===== config.mk =====
export PLATFORM = asap7
export DESIGN_NAME = axi_lite_read_slave
export DESIGN_NICKNAME = d
export VERILOG_FILES = /design/src/rtl/axi_lite_read_slave.sv
export SDC_FILE = /design/constraint.sdc
export NUM_CORES = 1
export LEC_CHECK = 0
export ABC_AREA = 1
export BUFFER_PORTS_ARGS = -buffer_cell BUFx2_ASAP7_75t_R
export CAP_MARGIN = 10
export CORE_ASPECT_RATIO = 1.4
export CORE_MARGIN = 1
export CORE_UTILIZATION = 35
export CORNER = WC
export DETAILED_ROUTE_END_ITERATION = 10
export GPL_TIMING_DRIVEN = 0
export SKIP_CTS_REPAIR_TIMING = 1
export SYNTH_ARGS = -nofsm -noshare
export SYNTH_HDL_FRONTEND = slang
export SYNTH_SLANG_ARGS = --single-unit

===== constraint.sdc =====
# times in ps, capacitances in fF
create_clock -name ACLK -period 2330 [get_ports ACLK]
set_input_delay 233 -clock ACLK [delete_from_list [all_inputs] [get_ports ACLK]]
set_output_delay 233 -clock ACLK [all_outputs]
set_load 5 [all_outputs]

===== src/rtl/axi_lite_read_slave.sv =====
// AXI4-Lite read-only slave serving a locally written 32-bit register file.
// One outstanding read; RVALID follows the AR handshake by RD_LATENCY+1 cycles.
module axi_lite_read_slave #(
    parameter int unsigned NUM_REGS   = 8,
    parameter int unsigned RD_LATENCY = 2
) (
    input  logic        ACLK,
    input  logic        ARESETn,
    input  logic [31:0] ARADDR,
    input  logic        ARVALID,
    output logic        ARREADY,
    output logic [31:0] RDATA,
    output logic [1:0]  RRESP,
    output logic        RVALID,
    input  logic        RREADY,
    input  logic        lw_en,
    input  logic [7:0]  lw_idx,
    input  logic [31:0] lw_data,
    output logic [15:0] txn_count
);

    localparam int unsigned DATA_W  = 32;
    localparam int unsigned ADDR_KW = 10;
    localparam int unsigned CNT_W   = 4;
    localparam int unsigned TXN_W   = 16;
    localparam int unsigned IDX_W   = (NUM_REGS > 1) ? $clog2(NUM_REGS) : 1;

    localparam logic [1:0] RESP_OKAY   = 2'b00;
    localparam logic [1:0] RESP_SLVERR = 2'b10;

    typedef enum logic [1:0] {
        IDLE = 2'd0,
        WAIT = 2'd1,
        RESP = 2'd2
    } state_t;

    state_t                r_state;
    state_t                w_next_state;
    logic                  r_arready;
    logic [CNT_W-1:0]      r_wait_cnt;
    logic [ADDR_KW-1:0]    r_addr;
    logic                  r_rvalid;
    logic [DATA_W-1:0]     r_rdata;
    logic [1:0]            r_rresp;
    logic [TXN_W-1:0]      r_txn_count;
    logic [DATA_W-1:0]     r_regs [NUM_REGS];

    logic                  w_ar_hs;
    logic                  w_r_hs;
    logic                  w_rsp_load;
    logic [ADDR_KW-1:0]    w_rd_addr;
    logic [7:0]            w_rd_idx;
    logic [IDX_W-1:0]      w_rd_slot;
    logic                  w_rd_ok;
    logic [DATA_W-1:0]     w_rd_word;
    logic                  w_lw_hit;
    logic [IDX_W-1:0]      w_lw_slot;
    logic                  w_unused;

    // Upper address bits do not take part in decode.
    assign w_unused = ^ARADDR[31:ADDR_KW];

    // Next-state and handshake decode.
    always_comb begin
        w_next_state = r_state;
        w_ar_hs      = 1'b0;
        w_r_hs       = 1'b0;
        case (r_state)
            IDLE: begin
                if (ARVALID && r_arready) begin
                    w_ar_hs      = 1'b1;
                    w_next_state = (RD_LATENCY == 0) ? RESP : WAIT;
                end
            end
            WAIT: begin
                if (r_wait_cnt <= CNT_W'(1)) begin
                    w_next_state = RESP;
                end
            end
            RESP: begin
                if (r_rvalid && RREADY) begin
                    w_r_hs       = 1'b1;
                    w_next_state = IDLE;
                end
            end
            default: w_next_state = IDLE;
        endcase
    end

    assign w_rsp_load = (w_next_state == RESP) && (r_state != RESP);

    // State register, ARREADY, address capture and wait counter.
    always_ff @(posedge ACLK or posedge ARESETn) begin
        if (ARESETn) begin
            r_state    <= IDLE;
            r_arready  <= 1'b0;
            r_wait_cnt <= '0;
            r_addr     <= '0;
        end else begin
            r_state   <= w_next_state;
            r_arready <= (w_next_state == IDLE);
            if (w_ar_hs) begin
                r_addr     <= ARADDR[ADDR_KW-1:0];
                r_wait_cnt <= CNT_W'(RD_LATENCY);
            end else if (r_state == WAIT) begin
                r_wait_cnt <= r_wait_cnt - CNT_W'(1);
            end
        end
    end

    // With zero latency the response is built from the live address in the accept cycle.
    assign w_rd_addr = (r_state == IDLE) ? ARADDR[ADDR_KW-1:0] : r_addr;
    assign w_rd_idx  = w_rd_addr[ADDR_KW-1:2];
    assign w_rd_slot = w_rd_idx[IDX_W-1:0];
    assign w_rd_ok   = (w_rd_addr[1:0] == 2'b00) && (9'(w_rd_idx) < 9'(NUM_REGS));
    assign w_rd_word = r_regs[w_rd_slot];

    assign w_lw_hit  = lw_en && (9'(lw_idx) < 9'(NUM_REGS));
    assign w_lw_slot = lw_idx[IDX_W-1:0];

    // Register file; a same-edge read sees the pre-write contents.
    for (genvar g = 0; g < int'(NUM_REGS); g++) begin : g_reg
        always_ff @(posedge ACLK or posedge ARESETn) begin
            if (ARESETn) begin
                r_regs[g] <= '0;
            end else if (w_lw_hit && (w_lw_slot == IDX_W'(g))) begin
                r_regs[g] <= lw_data;
            end
        end
    end

    // Read response channel and handshake counter.
    always_ff @(posedge ACLK or posedge ARESETn) begin
        if (ARESETn) begin
            r_rvalid    <= 1'b0;
            r_rdata     <= '0;
            r_rresp     <= RESP_OKAY;
            r_txn_count <= '0;
        end else begin
            if (w_rsp_load) begin
                r_rvalid <= 1'b1;
                r_rdata  <= w_rd_ok ? w_rd_word : '0;
                r_rresp  <= w_rd_ok ? RESP_OKAY : RESP_SLVERR;
            end else if (w_r_hs) begin
                r_rvalid <= 1'b0;
                r_rdata  <= '0;
                r_rresp  <= RESP_OKAY;
            end
            if (w_r_hs) begin
                r_txn_count <= r_txn_count + TXN_W'(1);
            end
        end
    end

    assign ARREADY   = r_arready;
    assign RVALID    = r_rvalid;
    assign RDATA     = r_rdata;
    assign RRESP     = r_rresp;
    assign txn_count = r_txn_count;

endmodule


### Yosys cells after proc, flatten, opt, wreduce, memory -nomap -nowiden

Cells that the tools add are included.

| operators by class | value |
|---|---|
| add/subtract/negate cells | 2 |
| $mul | 0 |
| divide/modulo/power cells | 0 |
| magnitude comparators | 4 |
| equal/unequal tests | 11 |
| shift operators | 0 |
| muxes and demuxes | 22 |
| bitwise logic cells | 1 |
| reductions and logical operators | 19 |

Operators by type and width:

| cell | count |
|---|---|
| 32-bit 2-to-1 mux | 5 |
| 32-bit binary-select mux with 3-bit select | 1 |
| 16-bit by 1-bit adder with 16-bit output (second input constant) | 1 |
| 8-bit by 4-bit < comparator with 1-bit output (second input constant) | 2 |
| 1-bit logical AND | 13 |
| 3-bit == test (second input constant) | 4 |
| 2-bit 2-to-1 mux | 6 |
| 10-bit 2-to-1 mux | 1 |
| 4-bit 2-to-1 mux | 2 |
| 3-bit by 2-bit == test with 1-bit output (second input constant) | 2 |
| 2-bit logical NOT | 3 |
| 1-bit 2-to-1 mux | 6 |
| 2-bit one-hot mux with 3 select lines | 1 |
| 2-bit == test (second input constant) | 2 |
| 4-bit greater-or-equal comparator (second input constant) | 1 |
| 4-bit by 1-bit less-or-equal comparator with 1-bit output (second input constant) | 1 |
| 3-bit inverter with 4-bit output | 1 |
| 2-bit nonzero test | 2 |
| 4-bit by 1-bit subtractor with 4-bit output (second input constant) | 1 |
| 3-bit by 1-bit == test with 1-bit output (second input constant) | 1 |
| 3-bit logical NOT | 1 |
| 2-bit by 1-bit == test with 1-bit output (second input constant) | 1 |
| 2-bit != test (second input constant) | 1 |

| word-level totals | value |
|---|---|
| bits in registers | 324 |
| latch bits | 0 |
| memory bits (writable) | 0 |
| bits in read-only memories | 0 |
| input bits | 77 |
| output and inout bits | 52 |
| word-level logic and storage cells | 75 |
| memories kept | 0 |

### Logic depth before layout (Yosys ltp)

Gate-level depths: netlist (run 1).

| logic depth | value |
|---|---|
| depth in word-level cells | 8 |
| gate-level depth with buffers | 10 |
| depth with buffers taken out | 7 |

### Worst setup path after synthesis (run 1)

Ideal clock, no wire load.

| timing path | value |
|---|---|
| kind | in2reg |
| start | input port lw_idx[7] |
| end | register r_regs[104] in the netlist's numbering |
| setup time | 35.8 ps |
| data arrival time | 481.1 ps |
| data required time | 2294.2 ps |
| setup slack | 1813.1 ps |
| cell stages on the path | 8 |
| path buffers | 2 |
| cell sequence | NOR2x1 > AND3x1 > AND3x1 > BUFx2 > AND2x2 > BUFx3 > NAND2x1 > NAND2x1 |

| on the way | value |
|---|---|
| longest elaborated chain between the ends | 3 |

RTL lines:

| item | RTL line | RTL |
|---|---|---|
| start, declared | 17 | `input logic [7:0] lw_idx,` |
| 8-bit by 4-bit < comparator with 1-bit output | 118 | `assign w_lw_hit = lw_en && (9'(lw_idx) < 9'(NUM_REGS));` |
| 1-bit logical AND | 118 |  |
| 1-bit logical AND | 126 | `end else if (w_lw_hit && (w_lw_slot == IDX_W'(g))) begin` |
| end signal, assigned by index | 127 | `r_regs[g] <= lw_data;` |
| end, declared | 46 | `logic [DATA_W-1:0] r_regs [NUM_REGS];` |

Every way passes these cells.
A chain may end at the register's enable or synchronous reset.

### Worst setup path after layout (run 1)

| timing path | value |
|---|---|
| start | register r_txn_count[2] (netlist: txn_count[2]) |
| end | output port txn_count[2] |

RTL lines:

| item | RTL line | RTL |
|---|---|---|
| start, declared | 45 | `logic [TXN_W-1:0] r_txn_count;` |
| start signal, assigned | 150 | `r_txn_count <= r_txn_count + TXN_W'(1);` |
| end, declared | 19 | `output logic [15:0] txn_count` |

No word-level cell between the ends.

==> results.ini, run 1 <==
[power_and_ir_drop]
power.density_nw_per_um2=1510
power_leakage_nw=3210
p_int_mw=0.271
clkPwrFrac_pct=21.5
p_total_mw=0.477
vdd_drop_max_mv=0.718
switching_power_mw=0.203
swShare_pct=42.6
pwr-share-seq_pct=30.9
p_comb_share_pct=47.6

[clocking]
htreeDepth=1
clock_path_buffers=3
clk_pin_slew_worst_paths_ps=25
insertion_delay_ps=133
clock-sinks=323
cts_made_buffers=20
cts_tree=built
root_buffer=BUFx8

[timing]
slew_headroom_pct=36.7
rsz0062_at_grt=false
hold_violations=0
final.setup.worst_slack_ps=1753
period_share_pct=24.8
tightest_slew_ps=203
fin_hold_ws_ps=99.3
setup_violations=0
fin_crit_ps=577
skew_ps=14.8
final_max_slew_viol_count=0
clock.fmax_ghz=1.73

[finish]
regArea_um2=122
final_common_cell=NAND2x1
multiInputGateArea_um2=133
final_cell_mix=578 x NAND2x1, 334 x AO21x1, 323 x DFFASRHQNx1, 323 x TIEHIx1, 202 x BUFx2
areaGrowthSynthToFinish_pct=13.7
n_fill_cell=3929
final_nets=2595
antennaDiodeCount=0
postLayoutCoreUtil_pct=40.0
drive_gt1_share_pct=16.0

[worst_hold_path]
hold_path.class=reg2reg

[synthesis]
synth_cell_types=29
syn_area_per_cell_um2=0.133
synth_cells=2091
synth_seq_cells=323
ys_warn_count=1
syn_area_um2=277
seq_area_frac_synth_pct=44.1

[detailed_routing]
firstDrtPassIters=4
drc=0
vias=20061
vias_per_cell=7.22
routed_wl_um=7610
wl_per_cell_um=2.74
final_antenna_net_count=0
drt_iter0_drc=339

[place]
hpwl_um=5460
io_buffer_count=73
pre_cts_ws_ps=1718
routabilityCongestion=0.587

[worst_setup_path]
path_max_fanout=4
start_kind=flip-flop
critPathCapture=txn_count[2]
cp-end-kind=primary output
rrSetupSlack_ps=1827
rr_startpoint=r_state[1]
worstSetupPathType=reg2out
arrival_ps=344
reg2reg_depth=10
rr_endpoint=RDATA[10]
required_ps=2097
startpoint=txn_count[2]

[floorplan]
num_rows=123
initial_utilization_pct=35.2
io_pins=129
fp.coreArea_um2=789
die_w_um=25.8
die_h_um=35.3
die-area_um2=911

[flow_run]
drv_cap=0

[status]
status=finished, final reports clean

[global_routing]
grt-ovfl-total=0
grt_util_all_layers_pct=9.89
grt_max_degree=38
grt_pass1_wl_um=11100
first_global_vias=18010

worst max-delay path, stage by stage (launching register included):
cell and delay (ps):
DFFASRHQNx1 117, INVx1 40, BUFx2 53
layout make-up:
cell class | instances | share of cell area [%]
multi-input cells | 1417 | 42.0
flip-flops and latches | 323 | 38.8
plain buffers | 184 | 4.78
tie cells | 324 | 4.49
repair buffers | 83 | 2.70
clock buffers | 30 | 2.43
inverters | 165 | 2.31
well taps | 246 | 2.27
clock inverters | 5 | 0.166
logic make-up after synthesis:
group,share of synthesized area (%)
simple gates,26.2
compound gates,20.9
buf+inv,8.04
flops,44.1
xor+xnor,0.694
other cells,0.0315
sequential cells by signal (all words and copies together) (netlist names):
signal      count
ARREADY         1
r_regs        256
RVALID          1
r_state         2
r_addr         10
RRESP           1
RDATA          32
txn_count      16
r_wait_cnt      4
synth_stat cells:
library cell	instances	area (um^2)
AND4x1	3	0.306
TIELOx1	1	0.0437
AND2x4	1	0.146
XOR2x2	12	1.92
BUFx3	47	4.11
BUFx5	4	0.467
BUFx4	1	0.102
NAND3x1	4	0.642
OR4x1	1	0.102
BUFx2	126	9.19
AOI21x1	46	5.37
NOR2x1	103	9.01
BUFx6f	2	0.292
INVx1	163	7.13
DFFASRHQNx1	323	122
INVx2	2	0.117
AO32x1	2	0.233
BUFx12f	3	0.787
AND2x2	83	7.26
TIEHIx1	1	0.0437
OA21x2	2	0.204
OR3x1	3	0.262
AO21x1	334	29.2
BUFx4f	1	0.117
AND3x1	46	4.02
NAND2x2	1	0.146
OAI21x1	197	23.0
NOR3x1	1	0.160
NAND2x1	578	50.6
how the worst min path moves through the flow:
stage	start	end	slack, ps	cells past startpoint
floorplan	r_regs[162]	r_regs[162]	96	2
global placement	r_regs[52]	r_regs[52]	98	2
detailed placement	r_regs[162]	r_regs[162]	99	2
CTS	r_regs[162]	r_regs[162]	100	2
global route	r_regs[143]	r_regs[143]	102	2
finish	r_regs[13]	r_regs[13]	99	2
routing by layer:
metal / track usage, % / wire (um) / up-vias
M7: 0.0551 / 4 / -
M6: 0 / 0 / 2
M5: 1.89 / 198 / 4
M4: 1.76 / 639 / 146
M3: 22.6 / 4100 / 1205
M2: 21.4 / 2660 / 11594
M1: - / - / 7110
power by group through the flow:
stage	clock (mW)	combinational [mW]	sequential (mW)
2_1_floorplan	0	0.182	0.152
3_3_place_gp	0	0.223	0.154
3_5_place_dp	0	0.226	0.150
4_1_cts	0.104	0.227	0.148
5_1_grt	0.107	0.237	0.148
6_report	0.103	0.227	0.147
metrics by stage:
stage / std cells / area, um^2 / setup TNS, ps
final: 2777 / 315 / 0
after global placement: 2732 / 304 / -7639
after detailed placement: 2742 / 307 / 0
after floorplan: 2413 / 291 / 0
after global routing: 2777 / 315 / 0
after CTS: 2777 / 315 / 0
Note: power is estimated with default switching activity, not from simulation.
==> inputs of run 2 (changes only) <==
clock period = 530 ps   (was 2330 ps; I/O delays follow)
==> results.ini, run 2 (synthesized netlist as in run 1, its figures left out) <==
[status]
status=finished, final reports clean

[detailed_routing]
drt_iter0_drc=304  ; -10%
drc=0  ; unchanged
wl_per_cell_um=2.68  ; -2.3%
routed_wl_um=7560  ; -0.60%
final_antenna_net_count=0  ; unchanged
vias_per_cell=7.14  ; -1.2%
firstDrtPassIters=5  ; +1
vias=20157  ; +0.48%

[timing]
rsz0062_at_grt=false
fin_crit_ps=506
clock.fmax_ghz=1.98
skew_ps=12.4  ; -2.37 ps
setup_violations=0  ; unchanged
period_share_pct=95.4
tightest_slew_ps=229  ; +26.4 ps
hold_violations=0  ; unchanged
tns_ps=0  ; unchanged
slew_headroom_pct=28.4  ; -8.3 points
final_max_slew_viol_count=0  ; unchanged

[global_routing]
grt_pass1_wl_um=11000  ; -1.1%
grt_max_degree=90  ; +140%
grt-ovfl-total=0  ; unchanged
grt_util_all_layers_pct=9.81  ; -0.087 points
first_global_vias=17830  ; -1.0%

[worst_setup_path]
worstSetupPathType=reg2reg
start_kind=flip-flop
arrival_ps=596  ; +252 ps
cp-end-kind=flip-flop
path_max_fanout=10  ; +6
required_ps=620  ; -1477 ps
crit_chain=BUFx6f, AOI21x1, INVx1, NAND2x1, BUFx3, BUFx2, OAI21x1, OAI21x1, OAI21x1, OAI21x1
path_common_cell=OAI21x1
max_stage_delay_ps=94  ; -23 ps
worst_path_max_delay_cell=DFFASRHQNx1

[power_and_ir_drop]
power_leakage_nw=3210  ; about the same
vdd_drop_max_mv=2.46  ; +240%
power.density_nw_per_um2=6440  ; +330%

[floorplan]
fp.coreArea_um2=789  ; unchanged
die_w_um=25.8  ; unchanged
num_rows=123  ; unchanged
io_pins=129  ; unchanged
initial_utilization_pct=35.2  ; unchanged
die_h_um=35.3  ; unchanged
die-area_um2=911  ; unchanged

[clocking]
clk_pin_slew_worst_paths_ps=26  ; about the same
cts_tree=built
clock_path_buffers=3  ; unchanged
cts_made_buffers=19  ; -5.0%
root_buffer=BUFx8
htreeDepth=1  ; unchanged
insertion_delay_ps=128  ; -4 ps
clock-sinks=323  ; unchanged

[place]
dp_cells=2736  ; -0.22%
io_buffer_count=73  ; unchanged
hpwl_um=5360  ; -1.8%
dpl_cell_area_um2=306  ; -0.43%
routabilityCongestion=0.587  ; +0.10%

[finish]
final_area_um2=317  ; +0.61%
top_register=r_regs
final_nets=2646  ; +2.0%
final_cell_mix=578 x NAND2x1, 334 x AO21x1, 323 x DFFASRHQNx1, 323 x TIEHIx1, 259 x BUFx2
areaGrowthSynthToFinish_pct=14.4
n_fill_cell=3996  ; +1.7%
antennaDiodeCount=0  ; unchanged
final_common_cell=NAND2x1
drive_gt1_share_pct=17.5  ; +1.6 points
stdcell_count=2825  ; +1.7%
largest_reg_flops=256  ; unchanged
postLayoutCoreUtil_pct=40.2  ; +0.24 points

[flow_run]
drv_cap=0  ; unchanged

[worst_hold_path]
hold_path.class=in2reg

## run 2: cell count changes in the layout (fill, tap and decap cells not counted), sizes merged
cell / change
CKINVDC: +1
BUF: +46
INV: +1
## run 2: critical path: cells and delay by family, from the launching register on
kind	cells	cell delay [ps]
compound gates	5	134
flops	1	94
simple gates	1	29
buf+inv	4	201
## run 2: final timing paths
check,start,endpoint,slack (ps),cells after the start
min in group asynchronous,ARESETn,RDATA[26],33,5
worst min-delay path,lw_data[25],r_regs[185],7,3
worst max-delay path,r_state[1],RDATA[10],24,10
worst max register to register,r_state[1],RDATA[10],24,10
worst min register to register,r_regs[49],r_regs[49],99,2
max in group asynchronous,ARESETn,r_regs[141],240,7
## run 2: through the flow
step	power (mW)	setup WS [ps]	hold WS, ps
4_1_cts	2.04	28.8	-60.1
5_1_grt	2.11	11.9	-0.385
3_5_place_dp	1.64	41.3	79.4
2_1_floorplan	1.45	102	63.6
3_3_place_gp	1.64	-126	92.0
6_report	2.04	24.3	6.52
## run 2: layout make-up
| class | count | area (um^2) | share of cell area (%) |
|---|---|---|---|
| inverters | 165 | 7.42 | 2.34 |
| flip-flops and latches | 323 | 122 | 38.6 |
| tie cells | 324 | 14.2 | 4.47 |
| clock inverters | 7 | 0.831 | 0.262 |
| repair buffers | 135 | 11.3 | 3.56 |
| clock buffers | 24 | 6.36 | 2.00 |
| plain buffers | 184 | 15.1 | 4.75 |
| multi-input cells | 1417 | 133 | 41.8 |
| well taps | 246 | 7.17 | 2.26 |
## run 2: per-layer routing
| layer | GRT usage [%] | up-vias | wire [um] |
|---|---|---|---|
| M7 | 0 | - | 0 |
| M6 | 0 | 0 | 0 |
| M5 | 1.54 | 0 | 125 |
| M4 | 1.44 | 106 | 605 |
| M3 | 22.6 | 1155 | 4140 |
| M2 | 21.6 | 11687 | 2690 |
| M1 | - | 7209 | - |
## run 2: power by group
| part | switching (mW) | total (mW) | internal (mW) |
|---|---|---|---|
| Combinational | 0.641 | 0.995 | 0.352 |
| Clock | 0.203 | 0.404 | 0.202 |
| Sequential | 0.0430 | 0.645 | 0.601 |
==> inputs of run 3 (changes only) <==
BUFFER_PORTS_ARGS = unset   (was -buffer_cell BUFx2_ASAP7_75t_R)
DONT_BUFFER_PORTS = 1   (was unset)
clock period = 480 ps   (was 530 ps; I/O delays follow)
==> results.ini, run 3 (synthesized netlist as in run 1, its figures left out) <==
[place]
dpl_cell_area_um2=300  ; -1.9%
routabilityCongestion=0.585  ; -0.41%
pre_cts_ws_ps=-8.15  ; -49.4 ps
hpwl_um=5370  ; about the same
dp_cells=2662  ; -2.7%
io_buffer_count=0  ; -100%

[timing]
fin_crit_ps=471  ; -34.8 ps
final.setup.worst_slack_ps=9.13  ; -15.2 ps
tns_ps=0  ; unchanged
slew_headroom_pct=17.1  ; -11 points
fin_hold_ws_ps=3.40  ; -3.12 ps
period_share_pct=98.1  ; +2.7 points
clock.fmax_ghz=2.12  ; +7.4%
hold_violations=0  ; unchanged
skew_ps=12.8  ; +0.404 ps
tightest_slew_ps=265  ; +36.2 ps
final_max_slew_viol_count=0  ; unchanged
setup_violations=0  ; unchanged
rsz0062_at_grt=true

[finish]
postLayoutCoreUtil_pct=40.1  ; -0.090 points
areaGrowthSynthToFinish_pct=14.1
final_common_cell=NAND2x1
final_cell_mix=578 x NAND2x1, 334 x AO21x1, 323 x DFFASRHQNx1, 323 x TIEHIx1, 227 x BUFx2
final_area_um2=317  ; -0.23%
stdcell_count=2806  ; -0.67%
top_register=r_regs
drive_gt1_share_pct=16.9  ; -0.61 points
largest_reg_flops=256  ; unchanged
antennaDiodeCount=0  ; unchanged
final_nets=2625  ; -0.79%

[global_routing]
first_global_vias=17846  ; +0.090%
grt_util_all_layers_pct=9.91  ; +0.10 points
grt_pass1_wl_um=11000  ; +0.54%
grt_max_degree=93  ; +3.3%
grt-ovfl-total=0  ; unchanged

[power_and_ir_drop]
p_total_mw=2.28  ; +12%
p_comb_share_pct=48.4  ; -0.3 points
clkPwrFrac_pct=20.3  ; +0.5 points
power.density_nw_per_um2=7200  ; +12%
switching_power_mw=0.984  ; +11%
swShare_pct=43.1  ; -0.22 points
power_leakage_nw=3180  ; -1.2%
pwr-share-seq_pct=31.3  ; -0.3 points
p_int_mw=1.29  ; +12%
vdd_drop_max_mv=3.04  ; +24%

[detailed_routing]
vias_per_cell=7.18  ; +0.56%
final_antenna_net_count=0  ; unchanged
routed_wl_um=7730  ; +2.3%
wl_per_cell_um=2.76  ; +3.0%
firstDrtPassIters=4  ; -1
drc=0  ; unchanged
drt_iter0_drc=337  ; +11%
vias=20134  ; -0.11%

[worst_setup_path]
required_ps=571  ; -50 ps
crit_chain=BUFx6f, NAND3x1, NAND2x2, BUFx6f, BUFx2, AND2x2, OAI21x1, OAI21x1, OAI21x1
arrival_ps=562  ; -35 ps
worst_path_max_delay_cell=DFFASRHQNx1
start_kind=flip-flop
path_common_cell=OAI21x1
cp-end-kind=flip-flop
path_max_fanout=10  ; unchanged
max_stage_delay_ps=93  ; about the same
cp_top_family=buffers and inverters
worstSetupPathType=reg2reg
worst-path-buf-inv=3  ; -1

[worst_hold_path]
hold_path.class=in2reg

[floorplan]
die-area_um2=911  ; unchanged
die_h_um=35.3  ; unchanged
io_pins=129  ; unchanged
num_rows=123  ; unchanged
die_w_um=25.8  ; unchanged
fp.coreArea_um2=789  ; unchanged
initial_utilization_pct=35.2  ; unchanged

[clocking]
clock-sinks=323  ; unchanged
root_buffer=BUFx8
cts_tree=built
clk_pin_slew_worst_paths_ps=27  ; about the same
insertion_delay_ps=129  ; about the same
clock_path_buffers=3  ; unchanged
htreeDepth=1  ; unchanged
cts_made_buffers=19  ; unchanged

[flow_run]
drv_cap=0  ; unchanged

[status]
status=finished, final reports clean

-- run 3: final cells by class --
| class | count | area (um^2) |
|---|---|---|
| multi-input combinational | 1417 | 133 |
| tie | 324 | 14.2 |
| clock inverter | 7 | 0.539 |
| clock buffer | 26 | 6.84 |
| fill | 3997 | 472 |
| inverter | 165 | 7.42 |
| sequential | 323 | 122 |
| timing repair buffer | 114 | 9.59 |
| buffer | 184 | 15.9 |
| tap | 246 | 7.17 |
-- run 3: worst min-delay path: cells and delay by family --
| family | cells | cell delay (ps) |
|---|---|---|
| buffers and inverters | 2 | 68 |
| and+or+nand+nor | 2 | 39 |
-- run 3: path summary, 6_finish.rpt --
kind / cells past startpoint / slack, ps / to / from
worst min register to register: 2 / 99 / r_regs[49] / r_regs[49]
worst min-delay path: 4 / 3 / r_regs[209] / lw_data[17]
worst max-delay path: 9 / 9 / RDATA[14] / r_state[0]
worst max register to register: 9 / 9 / RDATA[14] / r_state[0]
min in group asynchronous: 5 / 26 / r_regs[187] / ARESETn
max in group asynchronous: 6 / 287 / RDATA[10] / ARESETn
-- run 3: per-layer routing --
layer  track usage, %  wire length [um]  vias to the layer above
M5               2.21               197                        2
M6                  0                 0                        2
M1                  -                 -                     7169
M7                  0                 1                        -
M3               22.5              4200                     1180
M4               1.87               616                      122
M2               21.3              2710                    11659
-- run 3: power groups by stage --
stage               Sequential (mW)  Clock (mW)  Combinational (mW)
finish                        0.713       0.463                1.10
global route                  0.717       0.487                1.15
global placement              0.728           0                1.05
floorplan                     0.721           0               0.878
CTS                           0.712       0.470                1.06
detailed placement            0.725           0                1.06
